$ cat config.mk
export PLATFORM = asap7
export DESIGN_NAME = fetch_hazard_ctrl_flat
export DESIGN_NICKNAME = d
export VERILOG_FILES = /design/src/rtl/riscv_pkg.sv /design/src/rtl/fetch_hazard_ctrl_if.sv /design/src/rtl/fetch_hazard_ctrl_load_use_detect.sv /design/src/rtl/fetch_hazard_ctrl.sv /design/src/flat_wrapper.sv
export SDC_FILE = /design/constraint.sdc
export NUM_CORES = 1
export LEC_CHECK = 0
export ABC_AREA = 1
export ABC_CLOCK_PERIOD_IN_PS = 1044
export BUFFER_PORTS_ARGS = -buffer_cell BUFx2_ASAP7_75t_R
export CORE_MARGIN = 1
export CORE_UTILIZATION = 46
export CORNER = WC
export DETAILED_ROUTE_END_ITERATION = 12
export GPL_TIMING_DRIVEN = 0
export PLACE_DENSITY = 0.76
export RECOVER_POWER = 25
export SYNTH_ARGS = -nofsm -noshare
export SYNTH_HDL_FRONTEND = slang
export SYNTH_SLANG_ARGS = --single-unit
export TNS_END_PERCENT = 30
$ cat constraint.sdc
# times in ps, capacitances in fF
create_clock -name clk -period 1044 [get_ports clk]
set_input_delay 208.8 -clock clk [delete_from_list [all_inputs] [get_ports clk]]
set_output_delay 208.8 -clock clk [all_outputs]
set_load 3 [all_outputs]
$ cat src/rtl/riscv_pkg.sv
// riscv_pkg: shared types and constants for the RV32I front-end control blocks.
package riscv_pkg;
   localparam int XLEN = 32;
   localparam int CNT_W = 3;
   localparam logic [4:0] REG_X0 = 5'd0;
   typedef enum logic [1:0] {RUN, FLUSH, MDU_WAIT} fetch_ctrl_state_t;
endpackage

$ cat src/rtl/fetch_hazard_ctrl_if.sv
// fetch_hazard_ctrl_if: ID/EX hazard inputs and fetch-stage control outputs.
interface fetch_hazard_ctrl_if #(parameter int PERF_W = 32);
   import riscv_pkg::*;
   logic [4:0] id_rs1, id_rs2, ex_rd;
   logic id_uses_rs2, ex_mem_read, ex_branch_taken, mdu_busy;
   logic [XLEN-1:0] ex_branch_target, branch_addr;
   logic pc_write, pc_src, if_id_write, flush_pipe, id_ex_bubble;
   logic [PERF_W-1:0] stall_count, flush_count;
   modport master (
      input id_rs1, id_rs2, id_uses_rs2, ex_mem_read, ex_rd, ex_branch_taken, ex_branch_target, mdu_busy,
      output pc_write, pc_src, branch_addr, if_id_write, flush_pipe, id_ex_bubble, stall_count, flush_count
   );
   modport slave (
      output id_rs1, id_rs2, id_uses_rs2, ex_mem_read, ex_rd, ex_branch_taken, ex_branch_target, mdu_busy,
      input pc_write, pc_src, branch_addr, if_id_write, flush_pipe, id_ex_bubble, stall_count, flush_count
   );
endinterface

$ cat src/rtl/fetch_hazard_ctrl_load_use_detect.sv
// load_use_detect: flags an ID instruction that reads the register an EX-stage load writes.
module load_use_detect
   import riscv_pkg::*;
(
   input  logic [4:0] id_rs1,
   input  logic [4:0] id_rs2,
   input  logic       id_uses_rs2,
   input  logic       ex_mem_read,
   input  logic [4:0] ex_rd,
   output logic       lu
);
   assign lu = ex_mem_read && ex_rd != REG_X0 && (ex_rd == id_rs1 || (id_uses_rs2 && ex_rd == id_rs2));
endmodule

$ cat src/rtl/fetch_hazard_ctrl.sv
// fetch_hazard_ctrl: front-end stall/flush sequencing with redirect flush window and MDU back-pressure.
module fetch_hazard_ctrl
   import riscv_pkg::*;
#(
   parameter int FLUSH_CYCLES = 1,
   parameter int PERF_W = 32
) (
   input logic clk,
   input logic reset,
   fetch_hazard_ctrl_if.master bus
);
   fetch_ctrl_state_t state, nxt;
   logic [CNT_W-1:0] cnt, cnt_nxt;
   logic [PERF_W-1:0] stall_q, flush_q;
   logic lu, pc_write, if_id_write, flush_pipe, id_ex_bubble, pc_src;
   load_use_detect u_lu (
      .id_rs1(bus.id_rs1), .id_rs2(bus.id_rs2), .id_uses_rs2(bus.id_uses_rs2),
      .ex_mem_read(bus.ex_mem_read), .ex_rd(bus.ex_rd), .lu(lu)
   );
   always_comb begin
      nxt = state;
      cnt_nxt = cnt;
      pc_write = 1'b1;
      if_id_write = 1'b1;
      flush_pipe = 1'b0;
      id_ex_bubble = 1'b0;
      pc_src = 1'b0;
      if (reset) begin
         {pc_write, if_id_write, flush_pipe, id_ex_bubble} = 4'b0011;
         nxt = RUN;
         cnt_nxt = '0;
      end else if (bus.ex_branch_taken) begin
         {pc_src, flush_pipe, id_ex_bubble} = 3'b111;
         nxt = FLUSH_CYCLES > 1 ? FLUSH : RUN;
         cnt_nxt = CNT_W'(FLUSH_CYCLES - 1);
      end else if (state == FLUSH) begin
         {flush_pipe, id_ex_bubble} = 2'b11;
         nxt = cnt == CNT_W'(1) ? RUN : FLUSH;
         cnt_nxt = cnt - CNT_W'(1);
      end else if (bus.mdu_busy) begin
         {pc_write, if_id_write} = 2'b00;
         nxt = MDU_WAIT;
      end else if (lu) begin
         {pc_write, if_id_write, id_ex_bubble} = 3'b001;
         nxt = RUN;
      end else begin
         nxt = RUN;
      end
   end
   always_ff @(posedge clk) begin
      state <= nxt;
      cnt <= cnt_nxt;
      stall_q <= reset ? '0 : stall_q + PERF_W'(!pc_write);
      flush_q <= reset ? '0 : flush_q + PERF_W'(pc_src);
   end
   assign bus.pc_write = pc_write;
   assign bus.pc_src = pc_src;
   assign bus.branch_addr = pc_src ? bus.ex_branch_target : '0;
   assign bus.if_id_write = if_id_write;
   assign bus.flush_pipe = flush_pipe;
   assign bus.id_ex_bubble = id_ex_bubble;
   assign bus.stall_count = stall_q;
   assign bus.flush_count = flush_q;
endmodule

$ cat src/flat_wrapper.sv
// flat-port wrapper written by rule: the top's interface ports become plain ports
module fetch_hazard_ctrl_flat import riscv_pkg::*;
#(
   parameter int FLUSH_CYCLES = 1,
   parameter int PERF_W = 32
)
  (clk, reset, bus_id_rs1, bus_id_rs2, bus_id_uses_rs2, bus_ex_mem_read, bus_ex_rd, bus_ex_branch_taken, bus_ex_branch_target, bus_mdu_busy, bus_pc_write, bus_pc_src, bus_branch_addr, bus_if_id_write, bus_flush_pipe, bus_id_ex_bubble, bus_stall_count, bus_flush_count);
  fetch_hazard_ctrl_if #(.PERF_W(PERF_W)) bus_i ();
  input logic clk;
  input logic reset;
  input wire logic [$bits(bus_i.id_rs1)-1:0] bus_id_rs1;
  input wire logic [$bits(bus_i.id_rs2)-1:0] bus_id_rs2;
  input wire logic [$bits(bus_i.id_uses_rs2)-1:0] bus_id_uses_rs2;
  input wire logic [$bits(bus_i.ex_mem_read)-1:0] bus_ex_mem_read;
  input wire logic [$bits(bus_i.ex_rd)-1:0] bus_ex_rd;
  input wire logic [$bits(bus_i.ex_branch_taken)-1:0] bus_ex_branch_taken;
  input wire logic [$bits(bus_i.ex_branch_target)-1:0] bus_ex_branch_target;
  input wire logic [$bits(bus_i.mdu_busy)-1:0] bus_mdu_busy;
  output wire logic [$bits(bus_i.pc_write)-1:0] bus_pc_write;
  output wire logic [$bits(bus_i.pc_src)-1:0] bus_pc_src;
  output wire logic [$bits(bus_i.branch_addr)-1:0] bus_branch_addr;
  output wire logic [$bits(bus_i.if_id_write)-1:0] bus_if_id_write;
  output wire logic [$bits(bus_i.flush_pipe)-1:0] bus_flush_pipe;
  output wire logic [$bits(bus_i.id_ex_bubble)-1:0] bus_id_ex_bubble;
  output wire logic [$bits(bus_i.stall_count)-1:0] bus_stall_count;
  output wire logic [$bits(bus_i.flush_count)-1:0] bus_flush_count;
  assign bus_i.id_rs1 = bus_id_rs1;
  assign bus_i.id_rs2 = bus_id_rs2;
  assign bus_i.id_uses_rs2 = bus_id_uses_rs2;
  assign bus_i.ex_mem_read = bus_ex_mem_read;
  assign bus_i.ex_rd = bus_ex_rd;
  assign bus_i.ex_branch_taken = bus_ex_branch_taken;
  assign bus_i.ex_branch_target = bus_ex_branch_target;
  assign bus_i.mdu_busy = bus_mdu_busy;
  assign bus_pc_write = bus_i.pc_write;
  assign bus_pc_src = bus_i.pc_src;
  assign bus_branch_addr = bus_i.branch_addr;
  assign bus_if_id_write = bus_i.if_id_write;
  assign bus_flush_pipe = bus_i.flush_pipe;
  assign bus_id_ex_bubble = bus_i.id_ex_bubble;
  assign bus_stall_count = bus_i.stall_count;
  assign bus_flush_count = bus_i.flush_count;
  fetch_hazard_ctrl #(.FLUSH_CYCLES(FLUSH_CYCLES), .PERF_W(PERF_W)) u_core (.clk(clk), .reset(reset), .bus(bus_i));
endmodule
==> out/qor.csv, run 1 <==
stage,metric,value,unit
layout,Final nets,756,
logic_synthesis,compound-cell area share of the yosys netlist,13.7,%
setup_path,Setup crit end kind,output port,
logic_synthesis,post-synthesis area per instance,0.117,µm²
logic_synthesis,largest family of logic cells by synthesized area,simple AND/OR/NAND/NOR gates,
grt,largest net degree at the start of global routing,12,
sta,setup violators final,0,
logic_synthesis,adder and majority gate portion of the synthesized area,0,%
logic_synthesis,simple logic cell fraction of the synthesized area,39.2,%
layout,# diodes,0,
sta,crit share post-route,68.2,%
sta,Max Fclk,1400,MHz
clocking,clock latency on the worst-skew pair,91,ps
sta,fin crit period,712,ps
min_path,Min-Delay Path Class,flip-flop to flip-flop,
power_and_ir_drop,Pwr Density,1800,nW/µm²
die,area of the core,135,µm²
die,# IOs,154,
routing,Residual DRC,0,
grt,routing usage on M3,17.8,%
grt,number of global-route vias before repair,5069,
clocking,PostCTS Resize Cnt,0,
sta,Final Skew,5.26,ps
grt,Top Usage Layer GRT,M3,
setup_path,kind of critical path,input pin to output port,
layout,Synth-to-Final Area Change,24.6,%
setup_path,"Slowest-stage cell, CP",XOR2x1,
routing,routed vias/inst,6.40,
layout,fillers,747,
clocking,CTS sink count,69,
grt,first-pass GRT wire length,2270,µm
die,# rows,43,
logic_synthesis,Synth Flop Type,DFFHQNx1,
logic_synthesis,post-synthesis cell count,540,
clocking,Root Driver,BUFx4,
place,PortBufs,152,
layout,register area,20.1,µm²
die,die area,189,µm²
clocking,Max Buffers Root-to-Sink,2,
logic_synthesis,Yosys reg bits,69,
clocking,Inserted Clock Buffers,9,
routing,starting DRC count in detailed routing,59,
place,routability cong.,0.614,
routing,final WL,1410,µm
clocking,hold buffers post-CTS,0,
clocking,Worst-path clk slew,34,ps
grt,GRT M4 Usage,5.37,%
logic_synthesis,synthesized cell area,63.4,µm²
routing,Pre-Repair DR Iteration Count,4,
setup_path,crit-path max FO,3,
routing,post-route ant nets,0,
sta,final-report hold violation count,0,
layout,share of cells above drive strength 1,34.2,%
setup_path,Worst Path Arrival,504,ps
logic_synthesis,syn nets,593,
layout,area used by multi-input combinational logic,37.3,µm²
routing,drt wl/cell,1.78,µm
job,max_cap viols,0,
die,Die Width,13.7,µm
die,Die Ht,13.7,µm
die,Initial Utilization,46.8,%
setup_path,crit-path cells,"BUFx2, XOR2x1, NOR2x1, NAND2x1, NOR2x1, OAI21x1, AOI21x1, NOR2x1, BUFx2, BUFx2",
layout,Layout Utilization,58.3,%
outcome,status,"finished, final reports clean",
logic_synthesis,sequential element share of the synthesized area,31.7,%
power_and_ir_drop,Leak,1030,nW
grt,All-Layer GR Usage,9.13,%
sta,RSZ-0062 raised after global routing,no,
setup_path,Worst Path Required,835,ps
sta,Final Max Slew Viols,0,
logic_synthesis,Async SR Flop Fraction,0,%
setup_path,crit start category,input pin,
logic_synthesis,Ys Warns,1,
logic_synthesis,xor/xnor cell area share of the yosys netlist,6.28,%
clocking,htree depth,3,
clocking,CTS tree,built,
logic_synthesis,Synth cell types,31,
power_and_ir_drop,VDD IR max,0.000838,V
place,dpl hpwl,1160,µm
grt,M2 GRT Util,17.8,%
sta,Slew @ Worst Pin,160,ps
sta,setup TNS,0,ps
grt,grt total ovfl,0,
clocking,post-CTS setup buffer count,0,
setup_path,Worst path max stage delay,42,ps
sta,Slew HR,50.1,%
routing,Vias,5085,
==> path summary, 6_finish.rpt <==
kind                                                 start  depth (start not counted)  slack, ps                         end
worst max-delay path                          bus_ex_rd[1]                         10        332                bus_pc_write
worst min-delay path            u_core.bus.stall_count[16]                          1         78  u_core.bus.stall_count[16]
worst max register to register   u_core.bus.stall_count[1]                         10        536  u_core.bus.stall_count[10]
worst min register to register  u_core.bus.stall_count[16]                          1         78  u_core.bus.stall_count[16]
==> synth_stat cells, drive strengths merged (4+ instances only) <==
| cell | n | area (µm²) |
|---|---|---|
| AND5 | 9 | 1.05 |
| NAND3 | 18 | 3.15 |
| XNOR2 | 4 | 0.656 |
| AOI21 | 30 | 3.50 |
| AND3 | 82 | 7.44 |
| NAND2 | 34 | 3.27 |
| OR3 | 9 | 0.802 |
| OA21 | 11 | 1.12 |
| AO21 | 24 | 2.10 |
| OAI21 | 17 | 1.98 |
| NOR2 | 62 | 5.72 |
| INV | 100 | 4.51 |
| AND2 | 16 | 1.46 |
| BUF | 16 | 1.24 |
| XOR2 | 20 | 3.32 |
| DFFHQN | 69 | 20.1 |
| AND4 | 16 | 1.63 |
==> cell type report <==
| class | count | area share (%) |
|---|---|---|
| Tap cell | 86 | 3.17 |
| Timing Repair Buffer | 152 | 14.0 |
| Inverter | 100 | 5.59 |
| Clock buffer | 16 | 3.01 |
| Sequential cell | 69 | 25.5 |
| Multi-Input combinational cell | 355 | 47.2 |
| Buffer | 16 | 1.48 |
==> cells in the final DEF, fill, tap and decap left out <==
| master | n |
|---|---|
| OA21x2 | 11 |
| AND3x4 | 2 |
| AND3x2 | 2 |
| BUFx4f | 2 |
| XNOR2x2 | 3 |
| OAI21x1 | 17 |
| INVx1 | 97 |
| AOI21x1 | 30 |
| NOR3x1 | 1 |
| OR3x1 | 8 |
| XOR2x1 | 8 |
| INVx2 | 3 |
| OR3x2 | 1 |
| NAND2x1 | 31 |
| BUFx10 | 1 |
| AND2x2 | 15 |
| XNOR2x1 | 1 |
| XOR2x2 | 12 |
| AND4x1 | 16 |
| AND5x1 | 9 |
| BUFx4 | 9 |
| NAND3x2 | 2 |
| BUFx24 | 2 |
| AO21x1 | 24 |
| AND3x1 | 78 |
| NAND3x1 | 16 |
| NOR2x2 | 3 |
| DFFHQNx1 | 69 |
| AND2x4 | 1 |
| OR4x1 | 2 |
| NAND2x2 | 3 |
| NOR2x1 | 59 |
| BUFx2 | 170 |
==> per-layer routing <==
layer,up-vias,wire length (µm)
M1,2070,-
M2,2613,512
M3,320,655
M4,80,174
M5,2,68
M6,0,0
M7,-,0
==> per-stage QoR <==
step	total power [mW]	area, µm²	setup WS [ps]	hold slack, ps	cells
3_5_place_dp	0.0891	77.0	332	79.4	778
6_report	0.143	79.0	332	78.3	794
3_3_place_gp	0.0888	77.0	335	78.5	778
2_1_floorplan	0.0815	63.4	392	75.8	540
5_1_grt	0.146	79.0	319	82.0	794
4_1_cts	0.144	79.4	330	79.6	794
==> kinds of logic after synthesis <==
| group | Yosys count |
|---|---|
| simple gates | 249 |
| compound gates | 82 |
| flops | 69 |
| buf+inv | 116 |
| xor+xnor | 24 |
==> worst max-delay path, delay by kind of cell <==
| family | cells | cell delay (ps) |
|---|---|---|
| xor+xnor | 1 | 42 |
| buf+inv | 3 | 106 |
| compound gates | 2 | 49 |
| simple gates | 4 | 96 |
==> report_power, final <==
group | switching, mW | total (mW) | leakage [nW] | internal [mW]
Clock | 0.0218 | 0.0562 | 44.6 | 0.0344
Sequential | 0.000697 | 0.0639 | 174 | 0.0630
Combinational | 0.0125 | 0.0225 | 814 | 0.00914
Total | 0.0350 | 0.143 | 1030 | 0.107
==> registers in the layout, indices dropped and copies added, names as in the netlist <==
name	flops
u_core.bus.flush_count	32
u_core.state	2
u_core.cnt	3
u_core.bus.stall_count	32
Power figures use the tool's default switching activity.
==> inputs of run 2 (changes only) <==
ABC_CLOCK_PERIOD_IN_PS = 590   (was 1044)
PLACE_DENSITY = 0.79   (was 0.76)
clock period = 590 ps   (was 1044 ps; I/O delays follow)
==> run 2 against run 1 <==
  * Wire length decreased by 0.50%
  * Worst setup slack got worse by 270 ps
  * Clock power increased by 32%
  * Global-route usage decreased by 0.095 points
  * Critical path type unchanged
  * Register-to-register slack got worse by 460 ps
  * Cell count decreased by 0.13%
  * Core utilization decreased by 0.47 points
  * Clock-buffer cell count decreased by 1
  * Sequential power increased by 77%
  * Combinational power increased by 74%
  * Largest cell class unchanged
==> out/qor.csv, run 2 (synthesis gave the netlist of run 1 again) <==
stage,metric,value,unit
sta,setup TNS,0,ps
die,die area,189,µm²
min_path,HP Start,bus_mdu_busy,
sta,final-report hold violation count,0,
power_and_ir_drop,Power Total,0.227,mW
die,# rows,43,
place,routability cong.,0.628,
grt,first-pass GRT wire length,2270,µm
setup_path,critical path buffer and inverter count,3,
power_and_ir_drop,sw power,0.0589,mW
clocking,Max Buffers Root-to-Sink,2,
routing,routed vias/inst,6.48,
routing,Vias,5139,
clocking,post-CTS setup buffer count,0,
layout,share of cells above drive strength 1,34.4,%
die,Die Ht,13.7,µm
sta,Max Fclk,1890,MHz
power_and_ir_drop,Logic pwr share,17.3,%
die,area of the core,135,µm²
clocking,clock latency on the worst-skew pair,90,ps
setup_path,r2r endpoint,u_core.bus.stall_count[10],
setup_path,Worst path max stage delay,42,ps
setup_path,"Slowest-stage cell, CP",XOR2x1,
sta,final hold slack,63.6,ps
routing,Pre-Repair DR Iteration Count,4,
clocking,Root Driver,BUFx4,
layout,Synth-to-Final Area Change,23.5,%
sta,Setup WS post-layout,60.2,ps
sta,Slew @ Worst Pin,160,ps
clocking,hold buffers post-CTS,0,
setup_path,crit start category,input pin,
clocking,PostCTS Resize Cnt,0,
clocking,htree depth,3,
sta,setup violators final,0,
routing,post-route ant nets,0,
power_and_ir_drop,VDD IR max,0.00106,V
setup_path,crit-path max FO,3,
place,dpl hpwl,1170,µm
layout,register area,20.1,µm²
power_and_ir_drop,Pwr Density,2890,nW/µm²
grt,largest net degree at the start of global routing,11,
min_path,Min-Delay Path Class,input pin to flip-flop,
power_and_ir_drop,clock group share of total power,32.8,%
layout,"commonest cells after routing, fill and taps aside","BUFx2, INVx1, AND3x1",
grt,grt total ovfl,0,
die,Die Width,13.7,µm
die,# IOs,154,
power_and_ir_drop,internal power,0.167,mW
clocking,Inserted Clock Buffers,9,
min_path,WHS Path Cells,2,
outcome,status,"finished, final reports clean",
routing,drt wl/cell,1.77,µm
sta,Slew HR,50.0,%
place,dpl ws,28.7,ps
routing,final WL,1400,µm
layout,# diodes,0,
die,Initial Utilization,46.8,%
setup_path,kind of critical path,input pin to output port,
sta,Final Max Slew Viols,0,
setup_path,worst reg-to-reg setup slack,77,ps
clocking,Worst-path clk slew,31,ps
grt,number of global-route vias before repair,5102,
sta,fin crit period,530,ps
setup_path,Setup crit end kind,output port,
setup_path,Top delay family on crit path,buffers and inverters,
routing,Residual DRC,0,
setup_path,Worst Path Arrival,412,ps
min_path,hold endpoint,u_core.state[1],
power_and_ir_drop,Flop pwr share,49.9,%
job,max_cap viols,0,
setup_path,R2R cell count,10,
layout,area used by multi-input combinational logic,37.3,µm²
setup_path,Worst Path Required,472,ps
layout,"commonest non-fill, non-tap cell in the layout",BUFx2,
grt,All-Layer GR Usage,9.04,%
setup_path,r2r startpoint,u_core.bus.stall_count[1],
routing,starting DRC count in detailed routing,96,
sta,Final Skew,5.58,ps
setup_path,crit-path cells,"BUFx2, XOR2x1, NOR2x1, NAND2x1, NOR2x1, OAI21x1, AOI21x1, NOR2x1, BUFx2, BUFx2",
layout,Final nets,756,
layout,fillers,727,
clocking,CTS sink count,69,
place,PortBufs,152,
power_and_ir_drop,Switching Share,26.0,%
power_and_ir_drop,Leak,1020,nW
clocking,CTS tree,built,
sta,crit share post-route,89.8,%
sta,RSZ-0062 raised after global routing,no,
run 2: cell type report:
cell class,instances,share of cell area [%]
buffer,16,1.58
clock buffer,15,2.12
inverter,100,5.71
multi-input combinational,355,47.6
sequential,69,25.7
tap,86,3.20
timing repair buffer,152,14.1
run 2: worst reg2reg max path, stage by stage, from the launching register on:
cell      delay [ps]
DFFHQNx1          97
NOR2x1            32
AND3x1            51
AND2x2            40
INVx1             19
NOR2x1            55
INVx1             40
NOR2x2            55
NAND2x2           39
NAND2x1           24
AND3x1            40
run 2: worst max-delay path by stage:
| stage | cells past startpoint | slack (ps) | endpoint | start |
|---|---|---|---|---|
| 2_1_floorplan | 11 | 92 | u_core.bus.flush_count[10] | bus_ex_branch_taken |
| 3_3_place_gp | 11 | 35 | u_core.bus.stall_count[25] | bus_ex_rd[0] |
| 3_5_place_dp | 11 | 29 | u_core.bus.stall_count[9] | bus_ex_rd[1] |
| 4_1_cts | 10 | 59 | bus_pc_write | bus_ex_rd[1] |
| 5_1_grt | 8 | 41 | bus_pc_write | u_core.state[0] |
| 6_report | 10 | 60 | bus_pc_write | bus_ex_rd[1] |
run 2: power groups by stage:
stage	registers (mW)	logic [mW]	clock network, mW
CTS	0.113	0.0394	0.0755
finish	0.113	0.0392	0.0742
global route	0.113	0.0410	0.0791
global placement	0.117	0.0389	0
floorplan	0.117	0.0264	0
detailed placement	0.117	0.0393	0
run 2: through the flow:
stage	std cells	utilization (%)	instance area (µm²)
3_3_place_gp	778	56.9	77.0
6_report	793	57.9	78.4
5_1_grt	793	57.9	78.4
3_5_place_dp	778	56.9	77.0
4_1_cts	793	58.1	78.7
2_1_floorplan	540	-	63.4
run 2: per-layer routing:
layer | share of wire, % | routed length [µm] | GRT usage (%)
M7 | 0 | 0 | 0
M5 | 4.1 | 57 | 3.48
M4 | 13 | 178 | 4.99
M2 | 36 | 508 | 18.1
M3 | 47 | 658 | 17.8
M6 | 0 | 0 | 0
==> inputs of run 3 (changes only) <==
PLACE_DENSITY = 0.76   (was 0.79)
==> run 3 against run 2 <==
  * Cell count is 0.13% higher
  * Sequential share of layout area is 0.23 points lower
  * Design area is 0.91% higher
  * Core utilization is 0.53 points higher
  * Via count is 0.74% lower
  * Worst hold slack worse by 1.6 ps
  * Die area stayed put
  * Maximum frequency hardly changed
  * Power is 11% higher
  * Largest cell class unchanged
  * Largest power group unchanged
==> out/qor.csv, run 3 (synthesis gave the netlist of run 1 again) <==
stage,metric,value,unit
outcome,status,"finished, final reports clean",
routing,final WL,1410,µm
sta,crit share post-route,89.8,%
sta,setup violators final,0,
place,dpl hpwl,1160,µm
sta,final-report hold violation count,0,
job,max_cap viols,0,
layout,Final nets,756,
sta,Slew @ Worst Pin,159,ps
grt,number of global-route vias before repair,5069,
layout,area used by multi-input combinational logic,37.3,µm²
min_path,Min-Delay Path Class,input pin to flip-flop,
die,area of the core,135,µm²
clocking,htree depth,3,
setup_path,worst reg-to-reg setup slack,81,ps
routing,Pre-Repair DR Iteration Count,4,
layout,share of cells above drive strength 1,34.5,%
layout,Synth-to-Final Area Change,24.7,%
layout,"commonest cells after routing, fill and taps aside","BUFx2, INVx1, AND3x1",
routing,Vias,5101,
clocking,Inserted Clock Buffers,9,
sta,Final Skew,5.25,ps
setup_path,crit start category,input pin,
die,Die Width,13.7,µm
clocking,clock latency on the worst-skew pair,91,ps
grt,grt total ovfl,0,
setup_path,Setup crit end kind,output port,
sta,Slew HR,50.3,%
setup_path,R2R cell count,10,
place,routability cong.,0.614,
layout,register area,20.1,µm²
setup_path,Worst Path Required,472,ps
die,# rows,43,
clocking,PostCTS Resize Cnt,0,
clocking,CTS tree,built,
routing,M2 Wirelength,510,µm
routing,WL M3,659,µm
place,Post-DP Area,77.0,µm²
layout,# diodes,0,
place,dpl ws,31.7,ps
sta,Setup WS post-layout,60.2,ps
power_and_ir_drop,Power Total,0.252,mW
routing,starting DRC count in detailed routing,57,
die,Initial Utilization,46.8,%
min_path,WHS Path Cells,2,
grt,first-pass GRT wire length,2270,µm
routing,post-route ant nets,0,
sta,Max Fclk,1890,MHz
clocking,Max Buffers Root-to-Sink,2,
clocking,CTS sink count,69,
layout,fillers,747,
sta,setup TNS,0,ps
routing,Residual DRC,0,
die,# IOs,154,
die,Die Ht,13.7,µm
routing,routed vias/inst,6.42,
setup_path,kind of critical path,input pin to output port,
power_and_ir_drop,VDD IR max,0.00148,V
sta,fin crit period,530,ps
routing,M4 wire len,176,µm
grt,largest net degree at the start of global routing,12,
place,PortBufs,152,
clocking,Worst-path clk slew,33,ps
sta,final hold slack,62.0,ps
die,die area,189,µm²
setup_path,Worst Path Arrival,412,ps
routing,top sig layer,M5,
grt,All-Layer GR Usage,9.13,%
layout,"commonest non-fill, non-tap cell in the layout",BUFx2,
sta,Final Max Slew Viols,0,
routing,drt wl/cell,1.78,µm
sta,RSZ-0062 raised after global routing,no,
power_and_ir_drop,Leak,1030,nW
power_and_ir_drop,Pwr Density,3180,nW/µm²
clocking,hold buffers post-CTS,0,
layout,Post-Layout Inst Area,79.1,µm²
clocking,post-CTS setup buffer count,0,
clocking,Root Driver,BUFx4,
setup_path,crit-path max FO,3,
[run 3: routing by layer]
metal / GRT usage [%] / up-vias
M1: - / 2070
M5: 4.00 / 0
M7: 0 / -
M3: 17.8 / 317
M6: 0 / 0
M4: 5.37 / 76
M2: 17.8 / 2638
[run 3: worst paths after layout]
check                                           startpoint                    endpoint
worst min register to register  u_core.bus.stall_count[16]  u_core.bus.stall_count[16]
worst min-delay path                          bus_mdu_busy             u_core.state[1]
worst max register to register   u_core.bus.stall_count[1]  u_core.bus.stall_count[10]
worst max-delay path                          bus_ex_rd[1]                bus_pc_write
[run 3: critical path: stages]
cell	delay, ps
BUFx2	33
XOR2x1	41
NOR2x1	31
NAND2x1	21
NOR2x1	17
OAI21x1	17
AOI21x1	32
NOR2x1	27
BUFx2	38
BUFx2	36
[run 3: power breakdown]
group	switching (mW)	total (mW)	internal [mW]
clock	0.0387	0.0996	0.0609
combinational	0.0221	0.0392	0.0163
sequential	0.00123	0.113	0.112
[run 3: metrics by stage]
step                std cells  utilization, %
floorplan                 540               -
global placement          778            56.9
detailed placement        778            56.9
CTS                       794            58.6
global route              794            58.4
finish                    794            58.4
[run 3: final cells by class]
cell class | count | share of cell area, %
tap | 86 | 3.17
multi-input combinational | 355 | 47.1
sequential | 69 | 25.4
timing repair buffer | 152 | 14.0
buffer | 16 | 1.57
clock buffer | 16 | 3.01
inverter | 100 | 5.66
